This run uses the IHP SG13G2 PDK with a modified .lib file. The gates' delay, capacitance and power values were changed, so the results differ from those of the original IHP SG13G2. The other PDK files (.lef, .gds, wire RC) are unchanged.

File: src/rtl/gpio_write_port_if.sv
`default_nettype none
// ============================================================================
//  Module      : gpio_write_port_if
//  Description : Data-memory-stage bus carrying load/store strobes, address,
//                store data and the registered load response back from the
//                GPIO port. The stage that drives addresses uses the master
//                modport. The GPIO port uses the slave modport.
//  Signals     : addr   [31:0] word address
//                wdata  [31:0] store data
//                we            store strobe, one cycle per store
//                re            load strobe, one cycle per load
//                rdata  [31:0] registered load data
//                rvalid        rdata valid for one cycle
//                hit           combinational address-hit indication
//  Revision    : 1.0  initial release
// ============================================================================
interface gpio_write_port_if;
  logic [31:0] addr;
  logic [31:0] wdata;
  logic        we;
  logic        re;
  logic [31:0] rdata;
  logic        rvalid;
  logic        hit;

  modport master (
    output addr, wdata, we, re,
    input  rdata, rvalid, hit
  );

  modport slave (
    input  addr, wdata, we, re,
    output rdata, rvalid, hit
  );
endinterface
`default_nettype wire

File: src/rtl/gpio_write_port.sv
`default_nettype none
// ============================================================================
//  Module      : gpio_write_port
//  Description : Memory-mapped GPIO block. It provides a writable and readable
//                output register at GPIO_ADDR. It provides a read-only,
//                2-flop-synchronised view of the input pins at IN_ADDR. A
//                sticky change flag records transitions on the synchronised
//                inputs.
//  Ports       : clk       rising-edge clock
//                rst_n     asynchronous active-low reset
//                bus       gpio_write_port_if.slave (addr/wdata/we/re in,
//                          rdata/rvalid/hit out)
//                gpio_in   [GPIO_W-1:0] asynchronous external pins
//                gpio_out  [GPIO_W-1:0] registered output pins
//                wr_pulse  one-cycle pulse following each accepted GPIO write
//                chg       sticky input-change flag, cleared by reading IN_ADDR
//  Revision    : 1.0  initial release
// ============================================================================
module gpio_write_port #(
  parameter logic [31:0]       GPIO_ADDR = 32'h0000ABCD,
  parameter logic [31:0]       IN_ADDR   = 32'h0000ABD0,
  parameter int                GPIO_W    = 16,
  parameter logic [GPIO_W-1:0] OUT_RST   = '0
) (
  input  wire logic              clk,
  input  wire logic              rst_n,
  gpio_write_port_if.slave       bus,
  input  wire logic [GPIO_W-1:0] gpio_in,
  output      logic [GPIO_W-1:0] gpio_out,
  output      logic              wr_pulse,
  output      logic              chg
);

  localparam logic [1:0] C_ARM_MAX = 2'd3;

  // ---------------------------------------------------------------- state
  logic [GPIO_W-1:0] gpio_out_q, gpio_out_d;
  logic [GPIO_W-1:0] s1_q;
  logic [GPIO_W-1:0] sync_in_q;
  logic [GPIO_W-1:0] prev_q;
  logic [1:0]        arm_cnt_q, arm_cnt_d;
  logic              chg_q, chg_d;
  logic [31:0]       rdata_q, rdata_d;
  logic              rvalid_q;
  logic              wr_pulse_q;

  // ---------------------------------------------------------------- decode
  logic w_sel_gpio;
  logic w_sel_in;
  logic w_wr_gpio;
  logic w_rd_in;
  logic w_armed;
  logic w_chg_set;
  logic w_unused_wdata;

  // Full 32-bit compares, so there is no aliasing of the two registers.
  assign w_sel_gpio = (bus.addr == GPIO_ADDR);
  assign w_sel_in   = (bus.addr == IN_ADDR);
  assign w_wr_gpio  = bus.we & w_sel_gpio;
  assign w_rd_in    = bus.re & w_sel_in;

  // Reset does not gate hit. It is a pure function of the bus inputs.
  assign bus.hit = (bus.we | bus.re) & (w_sel_gpio | w_sel_in);

  // The first edges after reset release move the reset zeros through
  // s1/sync_in/prev. Change detection stays blocked until that has settled.
  assign w_armed   = (arm_cnt_q == C_ARM_MAX);
  assign w_chg_set = w_armed & (sync_in_q != prev_q);

  // Only wdata[GPIO_W-1:0] reaches a register.
  assign w_unused_wdata = ^bus.wdata;

  // ---------------------------------------------------------------- next state
  always_comb begin
    gpio_out_d = gpio_out_q;
    arm_cnt_d  = arm_cnt_q;
    chg_d      = chg_q;
    rdata_d    = rdata_q;

    if (w_wr_gpio) begin
      gpio_out_d = bus.wdata[GPIO_W-1:0];
    end

    if (!w_armed) begin
      arm_cnt_d = arm_cnt_q + 2'd1;
    end

    // Set takes priority over the read-clear, so a change that lands in the
    // same cycle as a read is not lost.
    if (w_chg_set) begin
      chg_d = 1'b1;
    end else if (w_rd_in) begin
      chg_d = 1'b0;
    end

    // The read samples gpio_out_q, so a write in the same cycle returns the
    // value held before that write.
    if (bus.re) begin
      if (w_sel_gpio) begin
        rdata_d = 32'(gpio_out_q);
      end else if (w_sel_in) begin
        rdata_d = 32'(sync_in_q);
      end else begin
        rdata_d = 32'h0;
      end
    end
  end

  // ---------------------------------------------------------------- registers
  always_ff @(posedge clk or negedge rst_n) begin
    if (!rst_n) begin
      gpio_out_q <= OUT_RST;
      s1_q       <= '0;
      sync_in_q  <= '0;
      prev_q     <= '0;
      arm_cnt_q  <= 2'd0;
      chg_q      <= 1'b0;
      rdata_q    <= 32'h0;
      rvalid_q   <= 1'b0;
      wr_pulse_q <= 1'b0;
    end else begin
      gpio_out_q <= gpio_out_d;
      s1_q       <= gpio_in;
      sync_in_q  <= s1_q;
      prev_q     <= sync_in_q;
      arm_cnt_q  <= arm_cnt_d;
      chg_q      <= chg_d;
      rdata_q    <= rdata_d;
      rvalid_q   <= bus.re;
      wr_pulse_q <= w_wr_gpio;
    end
  end

  // ---------------------------------------------------------------- outputs
  assign gpio_out   = gpio_out_q;
  assign wr_pulse   = wr_pulse_q;
  assign chg        = chg_q;
  assign bus.rdata  = rdata_q;
  assign bus.rvalid = rvalid_q;

endmodule
`default_nettype wire

File: src/flat_wrapper.sv
// flat-port wrapper written by rule: the top's interface ports become plain ports
module gpio_write_port_flat 
#(
  parameter logic [31:0]       GPIO_ADDR = 32'h0000ABCD,
  parameter logic [31:0]       IN_ADDR   = 32'h0000ABD0,
  parameter int                GPIO_W    = 16,
  parameter logic [GPIO_W-1:0] OUT_RST   = '0
)
  (clk, rst_n, gpio_in, gpio_out, wr_pulse, chg, bus_addr, bus_wdata, bus_we, bus_re, bus_rdata, bus_rvalid, bus_hit);
  gpio_write_port_if bus_i ();
  input  wire logic clk;
  input  wire logic rst_n;
  input  wire logic [GPIO_W-1:0] gpio_in;
  output      logic [GPIO_W-1:0] gpio_out;
  output      logic wr_pulse;
  output      logic chg;
  input wire logic [$bits(bus_i.addr)-1:0] bus_addr;
  input wire logic [$bits(bus_i.wdata)-1:0] bus_wdata;
  input wire logic [$bits(bus_i.we)-1:0] bus_we;
  input wire logic [$bits(bus_i.re)-1:0] bus_re;
  output wire logic [$bits(bus_i.rdata)-1:0] bus_rdata;
  output wire logic [$bits(bus_i.rvalid)-1:0] bus_rvalid;
  output wire logic [$bits(bus_i.hit)-1:0] bus_hit;
  assign bus_i.addr = bus_addr;
  assign bus_i.wdata = bus_wdata;
  assign bus_i.we = bus_we;
  assign bus_i.re = bus_re;
  assign bus_rdata = bus_i.rdata;
  assign bus_rvalid = bus_i.rvalid;
  assign bus_hit = bus_i.hit;
  gpio_write_port #(.GPIO_ADDR(GPIO_ADDR), .IN_ADDR(IN_ADDR), .GPIO_W(GPIO_W), .OUT_RST(OUT_RST)) u_core (.clk(clk), .rst_n(rst_n), .bus(bus_i), .gpio_in(gpio_in), .gpio_out(gpio_out), .wr_pulse(wr_pulse), .chg(chg));
endmodule
File: config.mk
export PLATFORM = ihp-sg13g2
export DESIGN_NAME = gpio_write_port_flat
export DESIGN_NICKNAME = d
export VERILOG_FILES = /design/src/rtl/gpio_write_port_if.sv /design/src/rtl/gpio_write_port.sv /design/src/flat_wrapper.sv
export SDC_FILE = /design/constraint.sdc
export NUM_CORES = 1
export LEC_CHECK = 0
export CORE_UTILIZATION = 34
export CTS_CLUSTER_DIAMETER = 60
export CTS_CLUSTER_SIZE = 5
export DETAILED_ROUTE_END_ITERATION = 6
export DONT_BUFFER_PORTS = 1
export GPL_TIMING_DRIVEN = 0
export HOLD_SLACK_MARGIN = 0.1
export LIB_FILES = /design/modified/sg13g2_stdcell_typ_1p20V_25C.lib
export MAX_ROUTING_LAYER = Metal4
export PLACE_DENSITY = 0.56
export SETUP_SLACK_MARGIN = 0.15
export SYNTH_ARGS = -nofsm -noshare
export SYNTH_HDL_FRONTEND = slang
export SYNTH_SLANG_ARGS = --single-unit
File: constraint.sdc
create_clock -name clk -period 1.15 [get_ports clk]
set_input_delay 0.0575 -clock clk [delete_from_list [all_inputs] [get_ports clk]]
set_output_delay 0.0575 -clock clk [all_outputs]
set_load 0.01 [all_outputs]
File: ihp-sg13g2_excerpts/config.mk
# From ihp-sg13g2/config.mk (excerpt)
# A value set with ?= is a default, which the design's own settings replace.
export DONT_USE_CELLS += \
sg13g2_lgcp_1 \
sg13g2_sighold \
sg13g2_slgcp_1 \
sg13g2_dfrbp_2
export MIN_ROUTING_LAYER    ?= Metal2
export MAX_ROUTING_LAYER    ?= Metal5
File: ihp-sg13g2_excerpts/tech.lef
# From ihp-sg13g2/lef/sg13g2_tech.lef (excerpt)
LAYER Metal1
  TYPE ROUTING ;
  DIRECTION HORIZONTAL ;
  PITCH 0.42 ;
  WIDTH 0.16 ;
END Metal1
LAYER Metal2
  TYPE ROUTING ;
  DIRECTION VERTICAL ;
  PITCH 0.48 ;
  WIDTH 0.20 ;
END Metal2
LAYER Metal3
  TYPE ROUTING ;
  DIRECTION HORIZONTAL ;
  PITCH 0.42 ;
  WIDTH 0.20 ;
END Metal3
LAYER Metal4
  TYPE ROUTING ;
  DIRECTION VERTICAL ;
  PITCH 0.48 ;
  WIDTH 0.20 ;
END Metal4
LAYER Metal5
  TYPE ROUTING ;
  DIRECTION HORIZONTAL ;
  PITCH 0.42 ;
  WIDTH 0.20 ;
END Metal5
# From ihp-sg13g2/lef/sg13g2_stdcell.lef (excerpt)
SITE CoreSite
  CLASS CORE ;
  SIZE 0.48 BY 3.78 ;
END CoreSite
File: ihp-sg13g2_excerpts/setRC.tcl
# From ihp-sg13g2/setRC.tcl (excerpt)
# Resistance in kohm and capacitance in pF, per um of wire. Final timing uses extracted values instead.
set_layer_rc -layer Metal2 -resistance 2.53519E-03 -capacitance 1.69121E-04
set_layer_rc -layer Metal3 -resistance 1.54329E-03 -capacitance 1.82832E-04
set_layer_rc -layer Metal4 -resistance 6.31424E-04 -capacitance 1.66454E-04
set_layer_rc -layer Metal5 -resistance 6.84051E-04 -capacitance 8.57431E-05
set_wire_rc -signal -resistance 2.07259E-03 -capacitance 1.73072E-04
set_wire_rc -clock -resistance 2.48603E-03 -capacitance 1.44812E-04
File: ihp-sg13g2_excerpts/modified/cells.lib
/* modified .lib: these are not the original PDK's values */
/* An excerpt, not the whole library; the values are the modified ones that the flow read. Cells:
   for some kinds of gate, the type with the most instances after synthesis of the first run. Some
   cells of the worst setup path after layout of the first run are included. Some of that path's
   arcs have their delay table, with only the index points near the path's slews and loads. Of an
   arc's conditions, only those that set its delay on the path are kept. The other tables are
   samples, cut to their first index points. Other cells, attributes and tables are omitted. */
/* /design/modified/sg13g2_stdcell_typ_1p20V_25C.lib (modified) */
library (sg13g2_stdcell_typ_1p20V_25C) {
  delay_model : table_lookup;
  capacitive_load_unit (1,pf);
  leakage_power_unit : "1pW";
  time_unit : "1ns";
  voltage_unit : "1V";
  input_threshold_pct_fall : 50;
  input_threshold_pct_rise : 50;
  nom_voltage : 1.2;
  output_threshold_pct_fall : 50;
  output_threshold_pct_rise : 50;
  slew_lower_threshold_pct_fall : 20;
  slew_lower_threshold_pct_rise : 20;
  slew_upper_threshold_pct_fall : 80;
  slew_upper_threshold_pct_rise : 80;
  power_lut_template (POWER_7x7ds1) {
    variable_1 : input_transition_time;
    variable_2 : total_output_net_capacitance;
  }
  lu_table_template (TIMING_DELAY_7x7ds1) {
    variable_1 : input_net_transition;
    variable_2 : total_output_net_capacitance;
  }
  power_lut_template (passive_POWER_7x1ds1) {
    variable_1 : input_transition_time;
  }
  cell (sg13g2_a22oi_1) {
    area : 10.8486;
    cell_leakage_power : 202.743;
    pin (Y) {
      direction : "output";
      function : "!((A1*A2)+(B1*B2))";
      timing () {
        related_pin : "A1";
        timing_sense : negative_unate;
        timing_type : combinational;
        cell_rise (TIMING_DELAY_7x7ds1) {
          index_1 ("0.0186, 0.0966, 0.174");
          index_2 ("0.001, 0.0234, 0.039");
          values ( \
            "0.0421787, 0.144729, 0.215078", \
            "0.0639818, 0.170708, 0.241348", \
            "0.0769474, 0.192332, 0.263603" \
          );
        }
      }
    }
    pin (A1) {
      direction : "input";
      capacitance : 0.0033519;
      rise_capacitance : 0.00332702;
      fall_capacitance : 0.00337678;
    }
    pin (A2) {
      direction : "input";
      capacitance : 0.00334335;
      rise_capacitance : 0.00339882;
      fall_capacitance : 0.00328788;
    }
    pin (B1) {
      direction : "input";
      capacitance : 0.0032809;
      rise_capacitance : 0.00342905;
      fall_capacitance : 0.00313276;
    }
    pin (B2) {
      direction : "input";
      capacitance : 0.00325662;
      rise_capacitance : 0.00332509;
      fall_capacitance : 0.00318816;
    }
  }
  cell (sg13g2_and3_2) {
    area : 12.7008;
    pin (X) {
      direction : "output";
      function : "(A*B*C)";
      timing () {
        related_pin : "C";
        timing_sense : positive_unate;
        timing_type : combinational;
        cell_rise (TIMING_DELAY_7x7ds1) {
          index_1 ("0.0186, 0.0966");
          index_2 ("0.001, 0.0468, 0.078");
          values ( \
            "0.11126, 0.19039, 0.230604", \
            "0.137979, 0.217356, 0.257894" \
          );
        }
      }
    }
    pin (A) {
      direction : "input";
      capacitance : 0.00242674;
      rise_capacitance : 0.00242319;
      fall_capacitance : 0.00243028;
    }
    pin (B) {
      direction : "input";
      capacitance : 0.00239776;
      rise_capacitance : 0.00244229;
      fall_capacitance : 0.00235324;
    }
    pin (C) {
      direction : "input";
      capacitance : 0.00240145;
      rise_capacitance : 0.00245666;
      fall_capacitance : 0.00234623;
    }
  }
  cell (sg13g2_and4_1) {
    area : 14.5152;
    cell_leakage_power : 233.94;
    pin (X) {
      direction : "output";
      function : "(A*B*C*D)";
    }
    pin (A) {
      direction : "input";
      capacitance : 0.00225128;
      rise_capacitance : 0.00223858;
      fall_capacitance : 0.00226398;
    }
    pin (B) {
      direction : "input";
      capacitance : 0.002371;
      rise_capacitance : 0.00240375;
      fall_capacitance : 0.00233824;
    }
    pin (C) {
      direction : "input";
      capacitance : 0.00236663;
      rise_capacitance : 0.00240822;
      fall_capacitance : 0.00232504;
    }
    pin (D) {
      direction : "input";
      capacitance : 0.00237419;
      rise_capacitance : 0.00242475;
      fall_capacitance : 0.00232362;
    }
  }
  cell (sg13g2_buf_1) {
    area : 7.2576;
    cell_leakage_power : 79.4282;
    pin (X) {
      direction : "output";
      function : "A";
    }
    pin (A) {
      direction : "input";
      capacitance : 0.00237656;
      rise_capacitance : 0.00240737;
      fall_capacitance : 0.00234575;
    }
  }
  cell (sg13g2_dfrbpq_1) {
    area : 48.9888;
    cell_leakage_power : 449.254;
    pin (Q) {
      direction : "output";
      function : "IQ";
      timing () {
        related_pin : "CLK";
        timing_sense : non_unate;
        timing_type : rising_edge;
        cell_rise (TIMING_DELAY_7x7ds1) {
          index_1 ("0.0186, 0.0966, 0.174");
          index_2 ("0.001, 0.0234, 0.039");
          values ( \
            "0.17038, 0.241496, 0.28871", \
            "0.211332, 0.283075, 0.330416", \
            "0.239312, 0.310923, 0.358251" \
          );
        }
      }
    }
    pin (CLK) {
      direction : "input";
      capacitance : 0.00246502;
      rise_capacitance : 0.00264272;
      fall_capacitance : 0.00225769;
      internal_power () {
        rise_power (passive_POWER_7x1ds1) {
          index_1 ("0.0186, 0.0966, 0.174");
          values ( \
            "0.0143608, 0.0138587, 0.013893" \
          );
        }
      }
    }
    pin (D) {
      direction : "input";
      capacitance : 0.00126346;
      rise_capacitance : 0.00125448;
      fall_capacitance : 0.00127245;
    }
    pin (RESET_B) {
      direction : "input";
      capacitance : 0.00452713;
      rise_capacitance : 0.00453597;
      fall_capacitance : 0.00451976;
    }
    ff (IQ,IQN) {
      clear : "RESET_B'";
      clocked_on : "CLK";
      next_state : "D";
    }
  }
  cell (sg13g2_dlygate4sd3_1) {
    area : 16.3296;
    pin (X) {
      direction : "output";
      function : "A";
      timing () {
        related_pin : "A";
        timing_sense : positive_unate;
        timing_type : combinational;
        cell_fall (TIMING_DELAY_7x7ds1) {
          index_1 ("0.0186, 0.0966");
          index_2 ("0.001, 0.0234");
          values ( \
            "0.380466, 0.463275", \
            "0.4262, 0.508983" \
          );
        }
      }
    }
    pin (A) {
      direction : "input";
      capacitance : 0.00157684;
      rise_capacitance : 0.00155732;
      fall_capacitance : 0.00159637;
    }
  }
  cell (sg13g2_inv_1) {
    area : 5.4432;
    cell_leakage_power : 66.7834;
    pin (Y) {
      direction : "output";
      function : "!(A)";
      timing () {
        related_pin : "A";
        timing_sense : negative_unate;
        timing_type : combinational;
        cell_rise (TIMING_DELAY_7x7ds1) {
          index_1 ("0.0186, 0.0966, 0.174");
          index_2 ("0.001, 0.0234, 0.039");
          values ( \
            "0.0191252, 0.0789541, 0.119167", \
            "0.0370451, 0.118462, 0.160278", \
            "0.0459971, 0.149758, 0.19645" \
          );
        }
      }
    }
    pin (A) {
      direction : "input";
      capacitance : 0.0026954;
      rise_capacitance : 0.00274405;
      fall_capacitance : 0.00264677;
    }
  }
  cell (sg13g2_mux2_1) {
    area : 18.144;
    cell_leakage_power : 189.681;
    pin (X) {
      direction : "output";
      function : "(!S*A0)+(S*A1)";
      timing () {
        related_pin : "S";
        timing_sense : positive_unate;
        timing_type : combinational;
        when : "(!A0 * A1)";
        cell_fall (TIMING_DELAY_7x7ds1) {
          index_1 ("0.0186, 0.0966, 0.174");
          index_2 ("0.001, 0.0234");
          values ( \
            "0.0898317, 0.144505", \
            "0.115138, 0.170001", \
            "0.133371, 0.18935" \
          );
        }
      }
      internal_power () {
        related_pin : "S";
        rise_power (POWER_7x7ds1) {
          index_1 ("0.0186, 0.0966");
          index_2 ("0.001, 0.0234");
          values ( \
            "0.00980291, 0.010214", \
            "0.00970426, 0.0100945" \
          );
        }
      }
    }
    pin (A0) {
      direction : "input";
      capacitance : 0.00241908;
      rise_capacitance : 0.00245602;
      fall_capacitance : 0.00238213;
    }
    pin (A1) {
      direction : "input";
      capacitance : 0.00250961;
      rise_capacitance : 0.0025464;
      fall_capacitance : 0.00247282;
    }
    pin (S) {
      direction : "input";
      capacitance : 0.00439377;
      rise_capacitance : 0.00443403;
      fall_capacitance : 0.00435351;
    }
  }
  cell (sg13g2_nand2b_1) {
    area : 9.072;
    cell_leakage_power : 96.4635;
    pin (Y) {
      direction : "output";
      function : "!(!A_N*B)";
    }
    pin (A_N) {
      direction : "input";
      capacitance : 0.00190585;
      rise_capacitance : 0.00193129;
      fall_capacitance : 0.00188042;
    }
    pin (B) {
      direction : "input";
      capacitance : 0.00257156;
      rise_capacitance : 0.00267215;
      fall_capacitance : 0.00247098;
    }
  }
  cell (sg13g2_nand3_1) {
    area : 9.072;
    pin (Y) {
      direction : "output";
      function : "!(A*B*C)";
      timing () {
        related_pin : "B";
        timing_sense : negative_unate;
        timing_type : combinational;
        cell_fall (TIMING_DELAY_7x7ds1) {
          index_1 ("0.0186, 0.0966");
          index_2 ("0.001, 0.0234");
          values ( \
            "0.0543811, 0.192416", \
            "0.0808869, 0.227526" \
          );
        }
      }
    }
    pin (A) {
      direction : "input";
      capacitance : 0.0024478;
      rise_capacitance : 0.00247838;
      fall_capacitance : 0.00241723;
    }
    pin (B) {
      direction : "input";
      capacitance : 0.00255807;
      rise_capacitance : 0.00264767;
      fall_capacitance : 0.00246846;
    }
    pin (C) {
      direction : "input";
      capacitance : 0.00253229;
      rise_capacitance : 0.00263521;
      fall_capacitance : 0.00242938;
    }
  }
  cell (sg13g2_nor4_1) {
    area : 10.8864;
    cell_leakage_power : 100.759;
    pin (Y) {
      direction : "output";
      function : "!(A+B+C+D)";
      timing () {
        related_pin : "A";
        timing_sense : negative_unate;
        timing_type : combinational;
        cell_rise (TIMING_DELAY_7x7ds1) {
          index_1 ("0.0186, 0.0966");
          index_2 ("0.001, 0.0234");
          values ( \
            "0.0950134, 0.313734", \
            "0.115752, 0.335112" \
          );
        }
      }
    }
    pin (A) {
      direction : "input";
      capacitance : 0.00241927;
      rise_capacitance : 0.00239144;
      fall_capacitance : 0.00244708;
    }
    pin (B) {
      direction : "input";
      capacitance : 0.00243243;
      rise_capacitance : 0.00242503;
      fall_capacitance : 0.00243982;
    }
    pin (C) {
      direction : "input";
      capacitance : 0.00240759;
      rise_capacitance : 0.0024188;
      fall_capacitance : 0.00239637;
    }
    pin (D) {
      direction : "input";
      capacitance : 0.0022944;
      rise_capacitance : 0.00236881;
      fall_capacitance : 0.00221999;
    }
  }
  cell (sg13g2_o21ai_1) {
    area : 9.072;
    cell_leakage_power : 97.5128;
    pin (Y) {
      direction : "output";
      function : "!((A1+A2)*B1)";
      timing () {
        related_pin : "A1";
        timing_sense : negative_unate;
        timing_type : combinational;
        cell_rise (TIMING_DELAY_7x7ds1) {
          index_1 ("0.0186, 0.0966");
          index_2 ("0.001, 0.0234");
          values ( \
            "0.0848887, 0.284006", \
            "0.121092, 0.325161" \
          );
        }
      }
    }
    pin (A1) {
      direction : "input";
      capacitance : 0.00249495;
      rise_capacitance : 0.00256349;
      fall_capacitance : 0.0024264;
    }
    pin (A2) {
      direction : "input";
      capacitance : 0.00247204;
      rise_capacitance : 0.00261038;
      fall_capacitance : 0.00233371;
    }
    pin (B1) {
      direction : "input";
      capacitance : 0.00237513;
      rise_capacitance : 0.00244172;
      fall_capacitance : 0.00230853;
    }
  }
  cell (sg13g2_or2_1) {
    area : 9.072;
    cell_leakage_power : 151.661;
    pin (X) {
      direction : "output";
      function : "(A+B)";
      timing () {
        related_pin : "A";
        timing_sense : positive_unate;
        timing_type : combinational;
        cell_rise (TIMING_DELAY_7x7ds1) {
          index_1 ("0.0186, 0.0966");
          index_2 ("0.001, 0.0234, 0.039");
          values ( \
            "0.0417114, 0.0905323, 0.122673", \
            "0.0692125, 0.118421, 0.1506" \
          );
        }
      }
    }
    pin (A) {
      direction : "input";
      capacitance : 0.0025675;
      rise_capacitance : 0.00255767;
      fall_capacitance : 0.00257732;
    }
    pin (B) {
      direction : "input";
      capacitance : 0.002389;
      rise_capacitance : 0.00244292;
      fall_capacitance : 0.00233508;
    }
  }
  cell (sg13g2_tielo) {
    area : 7.2576;
    cell_leakage_power : 66.5252;
    pin (L_LO) {
      direction : "output";
      function : "0";
    }
  }
  cell (sg13g2_xor2_1) {
    area : 14.5152;
    cell_leakage_power : 153.398;
    pin (X) {
      direction : "output";
      function : "(A^B)";
      timing () {
        related_pin : "A";
        timing_sense : non_unate;
        timing_type : combinational;
        cell_rise (TIMING_DELAY_7x7ds1) {
          index_1 ("0.0186, 0.0966, 0.174");
          index_2 ("0.001, 0.0234");
          values ( \
            "0.0422829, 0.13728", \
            "0.0628845, 0.161112", \
            "0.075492, 0.181174" \
          );
        }
      }
      internal_power () {
        related_pin : "B";
        rise_power (POWER_7x7ds1) {
          index_1 ("0.0186, 0.0966");
          index_2 ("0.001, 0.0234");
          values ( \
            "0.00794106, 0.00747315", \
            "0.00716229, 0.00710025" \
          );
        }
      }
    }
    pin (A) {
      direction : "input";
      capacitance : 0.00459622;
      rise_capacitance : 0.00465092;
      fall_capacitance : 0.0045415;
    }
    pin (B) {
      direction : "input";
      capacitance : 0.00410849;
      rise_capacitance : 0.00417342;
      fall_capacitance : 0.00404356;
    }
  }
}
# results with the modified .lib
Word-level counts from Yosys, hierarchy flattened. Index checks and enable logic that the tools add are counted.

Output and inout port bits: 52. Register bits after elaboration: 101. Logic and storage cells: 25. Input port bits: 84.

Multiplexer cells: 4. Equality and inequality tests: 4. $add $sub $neg: 1. Reduce and logical (&&, ||, !) cells: 1. Bitwise gates (word level): 6.

Operators by type and width (count): $eq 32x16->1 const B (2); $mux 32 (1); $mux 16 (1); $ne 16x16->1 (1); $and 1x1->1 (4); $add 2x1->2 const B (1); $eq 2x2->1 const B (1); $mux 1 (2); $or 1x1->1 (2); $reduce_bool 2->1 (1).

Depth between registers and ports, before layout. Gate-level depths: netlist of the first run.

Depth after elaboration: 4. Mapped depth: 7.

Worst setup path after synthesis of the first run. OpenSTA, ideal clock, no wires.

Kind: input-to-reg. Start point: in bus_addr[28]. End point: reg u_core.gpio_out_q[10] (netlist: u_core.gpio_out[10]). Slack: 0.202 ns. Stages: 7. Data arrival time: 0.820 ns. Setup time: 0.127 ns. Path through: nor4_1 and4_1 and3_2 nand3_1 buf_4 buf_8 mux2_1.

Cells in the longest elaborated chain, start to end: 2.

Ends and longest elaborated chain: from (decl) (RTL line flat_wrapper.sv:17) `input wire logic [$bits(bus_i.addr)-1:0] bus_addr;`; $eq 32x16->1 (RTL line gpio_write_port.sv:57) `assign w_sel_gpio = (bus.addr == GPIO_ADDR);`; $and 1x1->1 (RTL line gpio_write_port.sv:59) `assign w_wr_gpio = bus.we & w_sel_gpio;`; to (signal assigned) (RTL line gpio_write_port.sv:122) `gpio_out_q <= gpio_out_d;`; to (decl) (RTL line gpio_write_port.sv:37) `logic [GPIO_W-1:0] gpio_out_q, gpio_out_d;`.

Every way passes these cells. A chain may end at the register's enable or synchronous reset.

Worst setup path after layout of the first run.
Start point: in bus_addr[28]. End point: reg u_core.gpio_out_q[0] (netlist: u_core.gpio_out[0]).

Same word-level chain as after synthesis.

Use of the excerpt's cells after synthesis of the first run.
Instances and area: dfrbpq_1 (count 85, area of all instances 4164.0 µm²); inv_1 (count 19, area of all instances 103.4 µm²); o21ai_1 (count 17, area of all instances 154.2 µm²); buf_1 (count 17, area of all instances 123.4 µm²); mux2_1 (count 16, area of all instances 290.3 µm²); xor2_1 (count 16, area of all instances 232.2 µm²); a22oi_1 (count 16, area of all instances 173.6 µm²); nor4_1 (count 7, area of all instances 76.2 µm²); nand2b_1 (count 6, area of all instances 54.4 µm²); or2_1 (count 4, area of all instances 36.3 µm²); and4_1 (count 3, area of all instances 43.5 µm²); nand3_1 (count 3, area of all instances 27.2 µm²); and3_2 (count 1, area of all instances 12.7 µm²); tielo (count 1, area of all instances 7.3 µm²); other types (10) (count 15, area of all instances 199.6 µm²); total (count 226, area of all instances 5698.4 µm²).

Cell delays on the worst setup path of the routed design of the first run. With extracted wires. A load is pins plus wire; the timer also models wire resistance, so a delay can differ from the table's value at that load.

Kind: input-to-reg. Arrival at the input port: 0.0575 ns.

Arc by arc: nor4_1 (timing arc A -> Y, edges fall -> rise, input wire delay 0.0001 ns, input slew 0.0001 ns, load 0.0029 pF, cell delay 0.1087 ns); and4_1 (timing arc A -> X, edges rise -> rise, input wire delay 0.0000 ns, input slew 0.0914 ns, load 0.0082 pF, cell delay 0.1502 ns); and3_2 (timing arc C -> X, edges rise -> rise, input wire delay 0.0001 ns, input slew 0.0510 ns, load 0.0164 pF, cell delay 0.1489 ns); nand3_1 (timing arc B -> Y, edges rise -> fall, input wire delay 0.0003 ns, input slew 0.0519 ns, load 0.0043 pF, cell delay 0.0865 ns); buf_4 (timing arc A -> X, edges fall -> fall, input wire delay 0.0000 ns, input slew 0.0646 ns, load 0.0554 pF, cell delay 0.1291 ns); mux2_1 (timing arc S -> X, edges fall -> fall, input wire delay 0.0010 ns, input slew 0.0602 ns, load 0.0046 pF, cell delay 0.1120 ns); dlygate4sd3_1 (timing arc A -> X, edges fall -> fall, input wire delay 0.0000 ns, input slew 0.0326 ns, load 0.0035 pF, cell delay 0.3981 ns).

Data arrival time: 1.1927 ns. Data required time: 1.3895 ns. Slack: 0.1968 ns.

# results with the modified .lib
==> results.txt, run 1 <==
- The min-delay analysis places its worst path in the category primary input to async pin.
- Vias in the first global route: ~2000
- CTS placed an instance of buf_4 at the clock tree root.
- For this run, the number of Yosys warnings is 1.
* Top Family by Delay on Critical Path: buffers and inverters
* Inserted tap cell count: 0
- Arrival time of data at the critical path endpoint: between 1 and 1.5 ns
* Leakage: around 670 nW
- Number of vias per cell: 5.76
- CTS saw 85 sinks.
- Max VDD drop: a little over 9 mV
- 1st-pass router iterations: 4
- Die span in x: roughly 160 um
* Top cells by area, synth: dfrbpq_1 73%, mux2_1 5.1%, xor2_1 4.1%, a22oi_1 3.0%, o21ai_1 2.7%
* Clock Latency Late Sink: around 0.37 ns
- Placed inst area: between 0.005 and 0.006 mm^2
* Number of max-fanout violations in the final report: 1
* Final critical-path setup slack: between 0.15 and 0.2 ns
- Routability-driven placement finished with a final weighted congestion of between 0.6 and 0.7.
- Static timing analysis puts the maximum clock frequency at 1050 MHz.
- IO Count: roughly 140
* Post-detailed-route wirelength per cell: approximately 34 um
- Of the available clock period, the critical path in the final layout requires 0.829.
* Total of endpoints with negative setup slack in the final report: 0
- Across all hold checks on the routed design, the worst slack comes to -0.189 ns.
* Slowest-stage cell, CP: dlygate4sd3_1
- Highest cell delay on the worst timing path: 0.40 ns
- TritonCTS built the clock tree.
* Minimum clock period: 0.953 ns
- Together, buffers and inverters on the worst path number 2.
- Yosys top cell area share: 0.731
- Worst-path clk slew: about 0.040 ns
- At the pin with the least slew margin, the transition time is approximately 0.25 ns.
* Estimated wirelength of the detail-placed design: about 7500 um
- Number of instances in the synthesized netlist: around 230
- The final number of max-transition violations came to 0.
- Buffers inserted during post-CTS setup optimization: 0
- Unrepaired setup endpoints after global routing: false
* Leftover overflow at the end of global routing: 0
* Drt first-iter violations: 67
* Number of antenna diodes: 0
* Row count: 33
- For this configuration, the core starts out at a cell density of 0.354.
- Largest fanout on the critical path: 7
- Outcome: finished with violations
- Failing checks: hold timing, fanout limit
- After detailed routing, the total wire length is 11100 um.
- The clock passes through at most 2 buffers.
* CORE AREA: approximately 0.016 mm^2
* Final number of hold-violating endpoints: 85
- Register bit count reported by yosys: 85
- Post-route design area: 0.00721 mm^2
- Clock H-tree levels: 4
- Data on the critical path is required at its endpoint by around 1.4 ns.
* Rel. slew slack: 0.902
* Number of antenna violations at the first check in global routing: 0
- A synthesized cell averages between 20 and 30 um^2.
* Layout overhead on the synthesized area: 26.5%
- Clock skew on the completed layout was measured at 0.00519 ns.
- Wire length of the first global-routing pass: approximately 16000 um
- Leaving out fill and tap cells, the most frequent cell in the layout is dfrbpq_1.
- Entering global routing, the biggest net connects 86 pins.
- Start-to-end type of the worst setup path: primary input to register
* Number of design rule violations left after detail routing: 0
- Highest-count cells in the layout ignoring fill and taps: 82 x dfrbpq_1, 54 x dlygate4sd3_1, 29 x inv_1
* Synth cell types: 24
- Netlist area before placement: 0.00570 mm^2
* Element type at the critical path end: register
- Timing analysis after detailed placement gives a worst setup slack of -0.181 ns.
* Sequential fraction of the synthesis area: 0.731
- Walking the worst path, the cells encountered are nor4_1 -> and4_1 -> and3_2 -> nand3_1 -> buf_4 -> mux2_1 -> dlygate4sd3_1.
- Layout Nets: 402
- Number of CTS-inserted buffers: 17
- Measured along the y axis, the die boundary spans between 150 and 200 um.
- Number of port buffers: 0
- Across every metal layer, demand over resource in global routing totals 0.0784.
- Number of vias after detailed routing: ~1900
* Worst Setup Start Kind: primary input
- Max cap viols: 0
* Fraction of final layout cells with drive strength greater than 1: 0.101
* DIE AREA: 0.0270 mm^2
* Total power divided by cell area: 1070 mW/mm^2
- Counting the fill cells in the layout gives between 900 and 1000.
* Antenna-violating nets left: 0
- Yosys top cell by area: dfrbpq_1
state kept, by name, summed over array words and instances (netlist names):
name,flops
u_core.gpio_out,16
u_core.wr_pulse,1
u_core.bus.rvalid,1
u_core.prev_q,16
u_core.chg,1
u_core.arm_cnt_q,2
u_core.sync_in_q,16
u_core.bus.rdata,16
u_core.s1_q,16
final cells by class:
class / count / area, um^2 / share of cell area
buffer: 23 / 209 / 0.0290
clock buffer: 17 / 392 / 0.0544
clock inverter: 11 / 59.9 / 0.00831
inverter: 19 / 105 / 0.0146
multi-input combinational: 98 / 1240 / 0.172
sequential: 85 / 4170 / 0.579
tie: 16 / 116 / 0.0161
timing repair buffer: 58 / 913 / 0.127
where the power goes:
| group | switching, mW | internal, mW | total (mW) |
|---|---|---|---|
| Sequential | 0.0222 | 5.20 | 5.23 |
| Clock | 0.722 | 1.54 | 2.27 |
| Combinational | 0.0541 | 0.166 | 0.220 |
cell usage after synthesis:
cell type,number
dfrbpq_1,85
inv_1,19
buf_1,17
o21ai_1,17
a22oi_1,16
mux2_1,16
xor2_1,16
nor4_1,7
nand2b_1,6
or2_1,4
and4_1,3
buf_2,3
nand3_1,3
and3_1,2
buf_4,2
nor4_2,2
and2_1,1
and3_2,1
buf_8,1
nand4_1,1
nor2_1,1
nor3_1,1
or4_1,1
tielo,1
per-layer routing:
layer / global-route usage / wire [um]
Metal5: - / 0
Metal2: 0.154 / 6630
Metal3: 0.0804 / 4310
Metal4: 0 / 141
what timing repair did:
| item | 4_1_cts | 5_1_grt |
|---|---|---|
| hold buffers | 52 | 4 |
| hold endpoints to repair | 127 | 91 |
| setup endpoints to repair | 0 | 16 |
| gates resized for setup | 0 | 8 |
path summary, 6_finish.rpt:
path	start	end	slack [ns]	depth (start not counted)
worst max-delay path	bus_addr[28]	u_core.gpio_out[0]	0.20	7
worst min-delay path	rst_n	u_core.sync_in_q[13]	-0.19	0
worst max register to register	u_core.gpio_out[2]	u_core.bus.rdata[2]	0.20	3
worst min register to register	u_core.s1_q[9]	u_core.sync_in_q[9]	0.21	0
max in group asynchronous	rst_n	u_core.s1_q[0]	1.30	0
min in group clk	bus_addr[2]	u_core.bus.rdata[4]	0.06	4
cells by family after synthesis:
group,Yosys count,synth area share
buf+inv,42,0.0538
xor+xnor,16,0.0408
compound gates,33,0.0575
mux,16,0.0509
simple gates,33,0.0650
flops,85,0.731
other cells,1,0.00127
per-stage QoR:
| step | TNS [ns] | hold slack, ns | instances | util | power (mW) |
|---|---|---|---|---|---|
| 2_1_floorplan | 0 | 0.0926 | 241 | - | 5.34 |
| 3_3_place_gp | 0 | 0.0928 | 241 | 0.361 | 5.35 |
| 3_5_place_dp | -2.35 | 0.0928 | 245 | 0.362 | 5.36 |
| 4_1_cts | 0 | -0.154 | 325 | 0.443 | 7.74 |
| 5_1_grt | 0 | -0.166 | 327 | 0.447 | 7.89 |
| 6_report | 0 | -0.189 | 327 | 0.447 | 7.71 |
Power figures use the tool's default switching activity.
==> inputs of run 2 (changes only) <==
Clock period 1.15 ns to 0.91 ns, I/O delays scaled along.
# results with the modified .lib
==> results.txt, run 2 (synthesis gave the netlist of run 1 again) <==
* Clock Latency Late Sink: 0.37 ns (about the same)
- Leakage: 661 nW (-1.4%)
* Number of port buffers: 0 (unchanged)
- The worst hold path belongs to the class primary input to register.
- The worst setup path is launched from a register.
- The cell total after placement was 245 (unchanged).
- The die span in y came to 164 um (unchanged).
* CORE AREA: 0.0161 mm^2 (unchanged)
* Layout Nets: 409 (+1.7%)
- The top-level I/O count came to 136 (unchanged).
* Largest fanout on the critical path: 2 (-5)
- The minimum setup slack after placement came to -0.369 ns (-0.188 ns).
- The relative contribution of combinational cells to total power came to 0.031 (+0.002).
* Start-to-end type of the worst setup path: register to register
- The post-route clock skew came to 0.0104 ns (+0.00521 ns).
- The share of total power in the clock network was 0.295 (about the same).
- Internal cell power: 8.77 mW (+27%)
* Worst-path clk slew: 0.04 ns (about the same)
- Wire length of the first global-routing pass: 16000 um (-0.81%)
- Sink count of the clock tree: 85 (unchanged)
- The all-layer global routing usage was 0.0774 (-0.000976).
- Buffer levels on the longest clock path: 2 (unchanged)
- The remaining number of nets flagged by the antenna check after routing was 0 (unchanged).
- The die extent in x is 164 um (unchanged).
* Rel. slew slack: 0.900 (-0.00215)
- The total congestion overflow after global routing is 0 (unchanged).
* Layout overhead on the synthesized area: 30.3%
- Arrival time of data at the critical path endpoint: 1.03 ns (-0.16 ns)
- The via count of the first global-routing pass was 2041 (+0.74%).
- Estimated wirelength of the detail-placed design: 7520 um (about the same)
- Critical path data required time: 1.15 ns (-0.24 ns)
- The number of antenna violations at the first check in global routing was 0 (unchanged).
- Number of vias per cell: 5.56 (-3.4%)
- The post-layout total power is 9.81 mW (+27%).
- The tap cell count came to 0 (unchanged).
- The number of buffers created by CTS came to 17 (unchanged).
- The maximum number of pins on one net before global-route repair is 86 (unchanged).
- Number of vias after detailed routing: 1858 (-1.3%)
- Drt first-iter violations: 92 (+37%)
- For this run, the top clock speed supported by timing is between 1000 and 1500 MHz.
- The final-report setup violation count is 0 (unchanged).
- Row count: 33 (unchanged)
- Root Buffer: buf_4
* Count of placed standard cells in the final layout, fillers left out: 334 (+2.1%)
- The wire length per cell came to 32.9 um (-2.8%).
- Fin Hold WS: -0.297 ns (-0.108 ns)
- Clock H-tree levels: 4 (unchanged)
* Sequential share of power: 0.674 (-0.004)
- The top cell types in the final layout, fill and taps aside, are 78 x dfrbpq_1, 52 x dlygate4sd3_1, 29 x inv_1.
- The number of remaining DRC errors was 0 (unchanged).
* Starting density of the core: 0.354 (unchanged)
- Share of total power consumed by net switching: 0.106 (+0.00240)
- The die area is 0.0270 mm^2 (unchanged).
- Switching power of the nets: 1.04 mW (+30%)
- Setup repair after global routing could not meet its margin everywhere.
* Final number of hold-violating endpoints: 89 (+4.7%)
- STA classifies the critical path endpoint as a register.
- The worst-case setup margin in the final layout is 0.118 ns (-0.0788 ns).
- Outcome: finished with violations
- Period utilization: 0.870
- The total wire length after detailed routing was 11000 um (-0.73%).
* Total power divided by cell area: 1320 mW/mm^2 (+23%)
- Max VDD drop: 8.85 mV (-5.3%)
- The number of antenna repair diodes came to 0 (unchanged).
- The global placement routability congestion was 0.691 (+6.6%).
- TritonCTS built the clock tree.
* Final slew viol count: 0 (unchanged)
* Minimum clock period: 0.792 ns
- Failing checks: hold timing, fanout limit
- The actual transition at the worst max-transition pin is 0.251 ns (+0.00540 ns).
- Max cap viols: 0 (unchanged)
* Number of max-fanout violations in the final report: 1 (unchanged)
- 1st-pass router iterations: 4 (unchanged)
- Most common cell after layout, fill and taps aside: dfrbpq_1
- The share of post-route cells with drive strength above 1 came to 0.132 (+0.0308).
==> run 2: metal layers <==
metal	vias to the layer above	wire length (um)	global-route usage
Metal1	1024	-	-
Metal5	-	0	-
Metal4	0	4	0
Metal2	832	6380	0.139
Metal3	2	4620	0.0898
==> run 2: power by group through the flow <==
stage,clock network (mW),logic [mW],registers [mW]
detailed placement,0,0.103,6.67
global route,3.12,0.328,6.61
global placement,0,0.102,6.67
finish,2.89,0.306,6.61
floorplan,0,0.0883,6.66
CTS,2.95,0.282,6.60
==> run 2: per-stage QoR <==
stage | area (um^2) | utilization | setup TNS [ns]
after global routing | 7420 | 0.461 | 0
after detailed placement | 5890 | 0.365 | -6.41
final | 7420 | 0.461 | 0
after global placement | 5860 | 0.364 | -2.31
after floorplan | 5860 | - | -0.133
after CTS | 7230 | 0.449 | 0
==> run 2: timing repair <==
| item | CTS | global route |
|---|---|---|
| endpoints found under the hold margin | 127 | 106 |
| pin swaps | 7 | 8 |
| endpoints found under the setup margin | 17 | 21 |
| gates resized for setup | 16 | 9 |
| hold buffers | 47 | 5 |
| setup buffers | 4 | 5 |
==> run 2: path summary, 6_finish.rpt <==
path	from	end	slack (ns)	cells after the start
setup / recovery	u_core.sync_in_q[0]	u_core.chg	0.12	5
hold / removal	bus_re	u_core.bus.rvalid	-0.30	0
setup reg to reg	u_core.sync_in_q[0]	u_core.chg	0.12	5
hold reg to reg	u_core.s1_q[3]	u_core.sync_in_q[3]	0.21	0
max in group asynchronous	rst_n	u_core.bus.rdata[0]	1.06	0
min in group asynchronous	rst_n	u_core.sync_in_q[13]	-0.21	0
==> run 2: area by class of cell <==
cell class,instances,area (um^2)
fillers,889,8680
flip-flops and latches,85,4180
multi-input cells,98,1290
repair buffers,65,1000
clock buffers,17,392
plain buffers,23,287
tie cells,16,116
inverters,19,105
clock inverters,11,59.9
==> run 2: critical path: stages (launching register included) <==
cell and delay [ns]:
dfrbpq_2 0.20, xor2_1 0.07, nor4_2 0.16, nand4_1 0.13, nand3_1 0.06, o21ai_1 0.05
==> inputs of run 3 (changes only) <==
Settings changed: CORE_UTILIZATION 34 to 29, PLACE_DENSITY 0.56 to 0.5.
Clock period 0.91 ns to 0.8 ns, I/O delays scaled along.
# results with the modified .lib
==> results.txt, run 3 (synthesis gave the netlist of run 1 again) <==
- Total power divided by cell area: 1740 mW/mm^2 (+31%)
* Placed inst area: 0.00589 mm^2 (unchanged)
- The core area was 0.0190 mm^2 (+18%).
* Part of the total power dissipated in the clock network: 0.421 (+0.126)
* R2r startpoint: u_core.sync_in_q[11]
- Worst setup path start: u_core.sync_in_q[11]
* Number of CTS-inserted buffers: 17 (unchanged)
* Layout Nets: 402 (-1.7%)
- The maximum number of pins on one net before global-route repair is 86 (unchanged).
- Total of endpoints with negative setup slack in the final report: 0 (unchanged)
- Max cap viols: 0 (unchanged)
- Sequential share of power: 0.556 (-0.118)
* Slowest-stage cell, CP: dfrbpq_2
- Number of vias per cell: 5.61 (+0.82%)
- In this run the worst hold path is classified as primary input to async pin.
- Failing checks: hold timing, fanout limit
- Unrepaired setup endpoints after global routing: true
- Inserted tap cell count: 0 (unchanged)
- Fraction of final layout cells with drive strength greater than 1: 0.187 (+0.0548)
* Start-to-end type of the worst setup path: register to register
- The actual transition at the worst max-transition pin is 0.230 ns (-0.0206 ns).
* DIE AREA: 0.0307 mm^2 (+13%)
- Root Buffer: buf_8
- Final slew viol count: 0 (unchanged)
- Wire length of the first global-routing pass: 16400 um (+2.4%)
- The leakage power figure came to 849 nW (+29%).
- The tightest hold margin is -0.168 ns (+0.128 ns).
* Cell-by-cell listing of the critical path: xor2_1 -> nor4_2 -> nand4_1 -> nand3_1 -> o21ai_1
- Layout overhead on the synthesized area: 36.9%
- STA classifies the critical path endpoint as a register.
- The number of clock sinks came to 85 (unchanged).
* Worst Setup Start Kind: register
* Number of antenna diodes: 0 (unchanged)
* Share of total power consumed by net switching: 0.108 (+0.00199)
* Die outline height: 175 um (+6.5%)
- The maximum fanout along the worst path is 2 (unchanged).
- The remaining number of nets flagged by the antenna check after routing came to 0 (unchanged).
- TritonCTS clock tree: built
* Drt first-iter violations: 64 (-30%)
- Critical path buffer and inverter count: 0 (unchanged)
- Top Family by Delay on Critical Path: simple AND/OR/NAND/NOR gates
- Minimum clock period: 0.788 ns (-0.00359 ns)
* 1st-pass router iterations: 4 (unchanged)
- Number of filler instances in the final layout: 1093 (+23%)
- The all-layer global routing usage is 0.0700 (-0.00738).
- Number of max-fanout violations in the final report: 1 (unchanged)
- The number of input and output port buffers inserted was 0 (unchanged).
* Die span in x: 175 um (+6.5%)
- Placer congestion estimate: 0.654 (-5.4%)
- The post-layout total power came to 13.5 mW (+38%).
- The worst slew margin relative to its limit was 0.908 (+0.00820).
* Most common cell after layout, fill and taps aside: dfrbpq_1
* Starting density of the core: 0.300 (-0.0540)
- Arrival time of data at the critical path endpoint: 0.98 ns (-0.05 ns)
- Row count: 36 (+9.1%)
- Post-detailed-route wirelength per cell: 34.3 um (+4.2%)
- Post-route design area: 0.00780 mm^2 (+5.1%)
- The relative contribution of combinational cells to total power was 0.023 (-0.008).
- The number of antenna violations at the first check in global routing came to 0 (unchanged).
- The run finished, with violations left.
- The final hold violation count is 85 (-4.5%).
- Area used by multi-input combinational logic: 0.00128 mm^2 (-0.85%)
- The final clock period utilization by the worst path came to 0.986 (+0.115).
- Number of design rule violations left after detail routing: 0 (unchanged)
- The peak ir drop on the vdd network came to 21.5 mV (+140%).
* IO Count: 136 (unchanged)
- Vias in the first global route: 2035 (-0.29%)
* Final WL: 11200 um (+2.0%)
* Clock H-tree levels: 4 (unchanged)
- The highest achievable clock rate is 1270 MHz (+0.46%).
- Number of vias after detailed routing: 1834 (-1.3%)
- The required time at the worst-slack endpoint came to 0.99 ns (-0.16 ns).
* Switching power of the nets: 1.46 mW (+41%)
- Buffer levels on the longest clock path: 2 (unchanged)
* Worst-path clk slew: 0.03 ns (about the same)
- Estimated wirelength of the detail-placed design: 7710 um (+2.5%)
- Highest-count cells in the layout ignoring fill and taps: 66 x dfrbpq_1, 43 x dlygate4sd3_1, 29 x inv_1
- Internal cell power: 12.1 mW (+38%)
- The clock latency on the worst-skew pair is 0.32 ns (-0.05 ns).
* FF+latch area: 0.00420 mm^2 (+0.52%)
- The maximum single-stage delay on the critical path is 0.20 ns (about the same).
- The total congestion overflow after global routing came to 0 (unchanged).
- Worst clock skew on the final layout: 0.0114 ns (+0.000990 ns)
==> run 3: routing by layer <==
| layer | part of all wire | up-vias | global-route usage | routed length [um] |
|---|---|---|---|---|
| Metal1 | - | 1005 | - | - |
| Metal2 | 0.58 | 819 | 0.133 | 6550 |
| Metal3 | 0.41 | 10 | 0.0756 | 4620 |
| Metal4 | 0.0042 | 0 | 0 | 47 |
| Metal5 | 0 | - | - | 0 |
==> run 3: path summary, 6_finish.rpt <==
path / slack [ns] / cells after the start / end
hold reg to reg: 0.21 / 0 / u_core.sync_in_q[4]
hold / removal: -0.17 / 0 / u_core.sync_in_q[14]
max in group asynchronous: 0.90 / 0 / u_core.gpio_out[3]
min in group clk: 0.07 / 5 / u_core.wr_pulse
setup reg to reg: 0.01 / 5 / u_core.chg
setup / recovery: 0.01 / 5 / u_core.chg
==> run 3: power groups by stage <==
stage	clock [mW]	combinational (mW)	sequential, mW
2_1_floorplan	0	0.100	7.58
4_1_cts	5.81	0.281	7.52
3_3_place_gp	0	0.115	7.58
6_report	5.70	0.313	7.53
3_5_place_dp	0	0.118	7.59
5_1_grt	5.99	0.339	7.53
==> run 3: timing repair <==
item,4_1_cts,5_1_grt
setup buffers,7,3
pin swaps,11,9
setup endpoints to repair,21,49
hold buffers,37,7
gates cloned,0,0
endpoints found under the hold margin,127,92
resized for setup,29,20
==> run 3: cell type report <==
cell class                 instances  area share
buffer                            23      0.0356
clock buffer                      17      0.0960
clock inverter                    11     0.00767
inverter                          19      0.0135
multi-input combinational         98       0.163
sequential                        85       0.538
tie                               16      0.0149
timing repair buffer              58       0.131
==> run 3: through the flow <==
step | TNS [ns] | utilization | std cells | setup slack, ns
after CTS | -0.0284 | 0.400 | 317 | -0.0284
after detailed placement | -9.67 | 0.310 | 245 | -0.461
after floorplan | -2.46 | - | 241 | -0.118
after global routing | -0.0940 | 0.410 | 327 | -0.0940
final | 0 | 0.410 | 327 | 0.0116
after global placement | -5.47 | 0.308 | 241 | -0.210
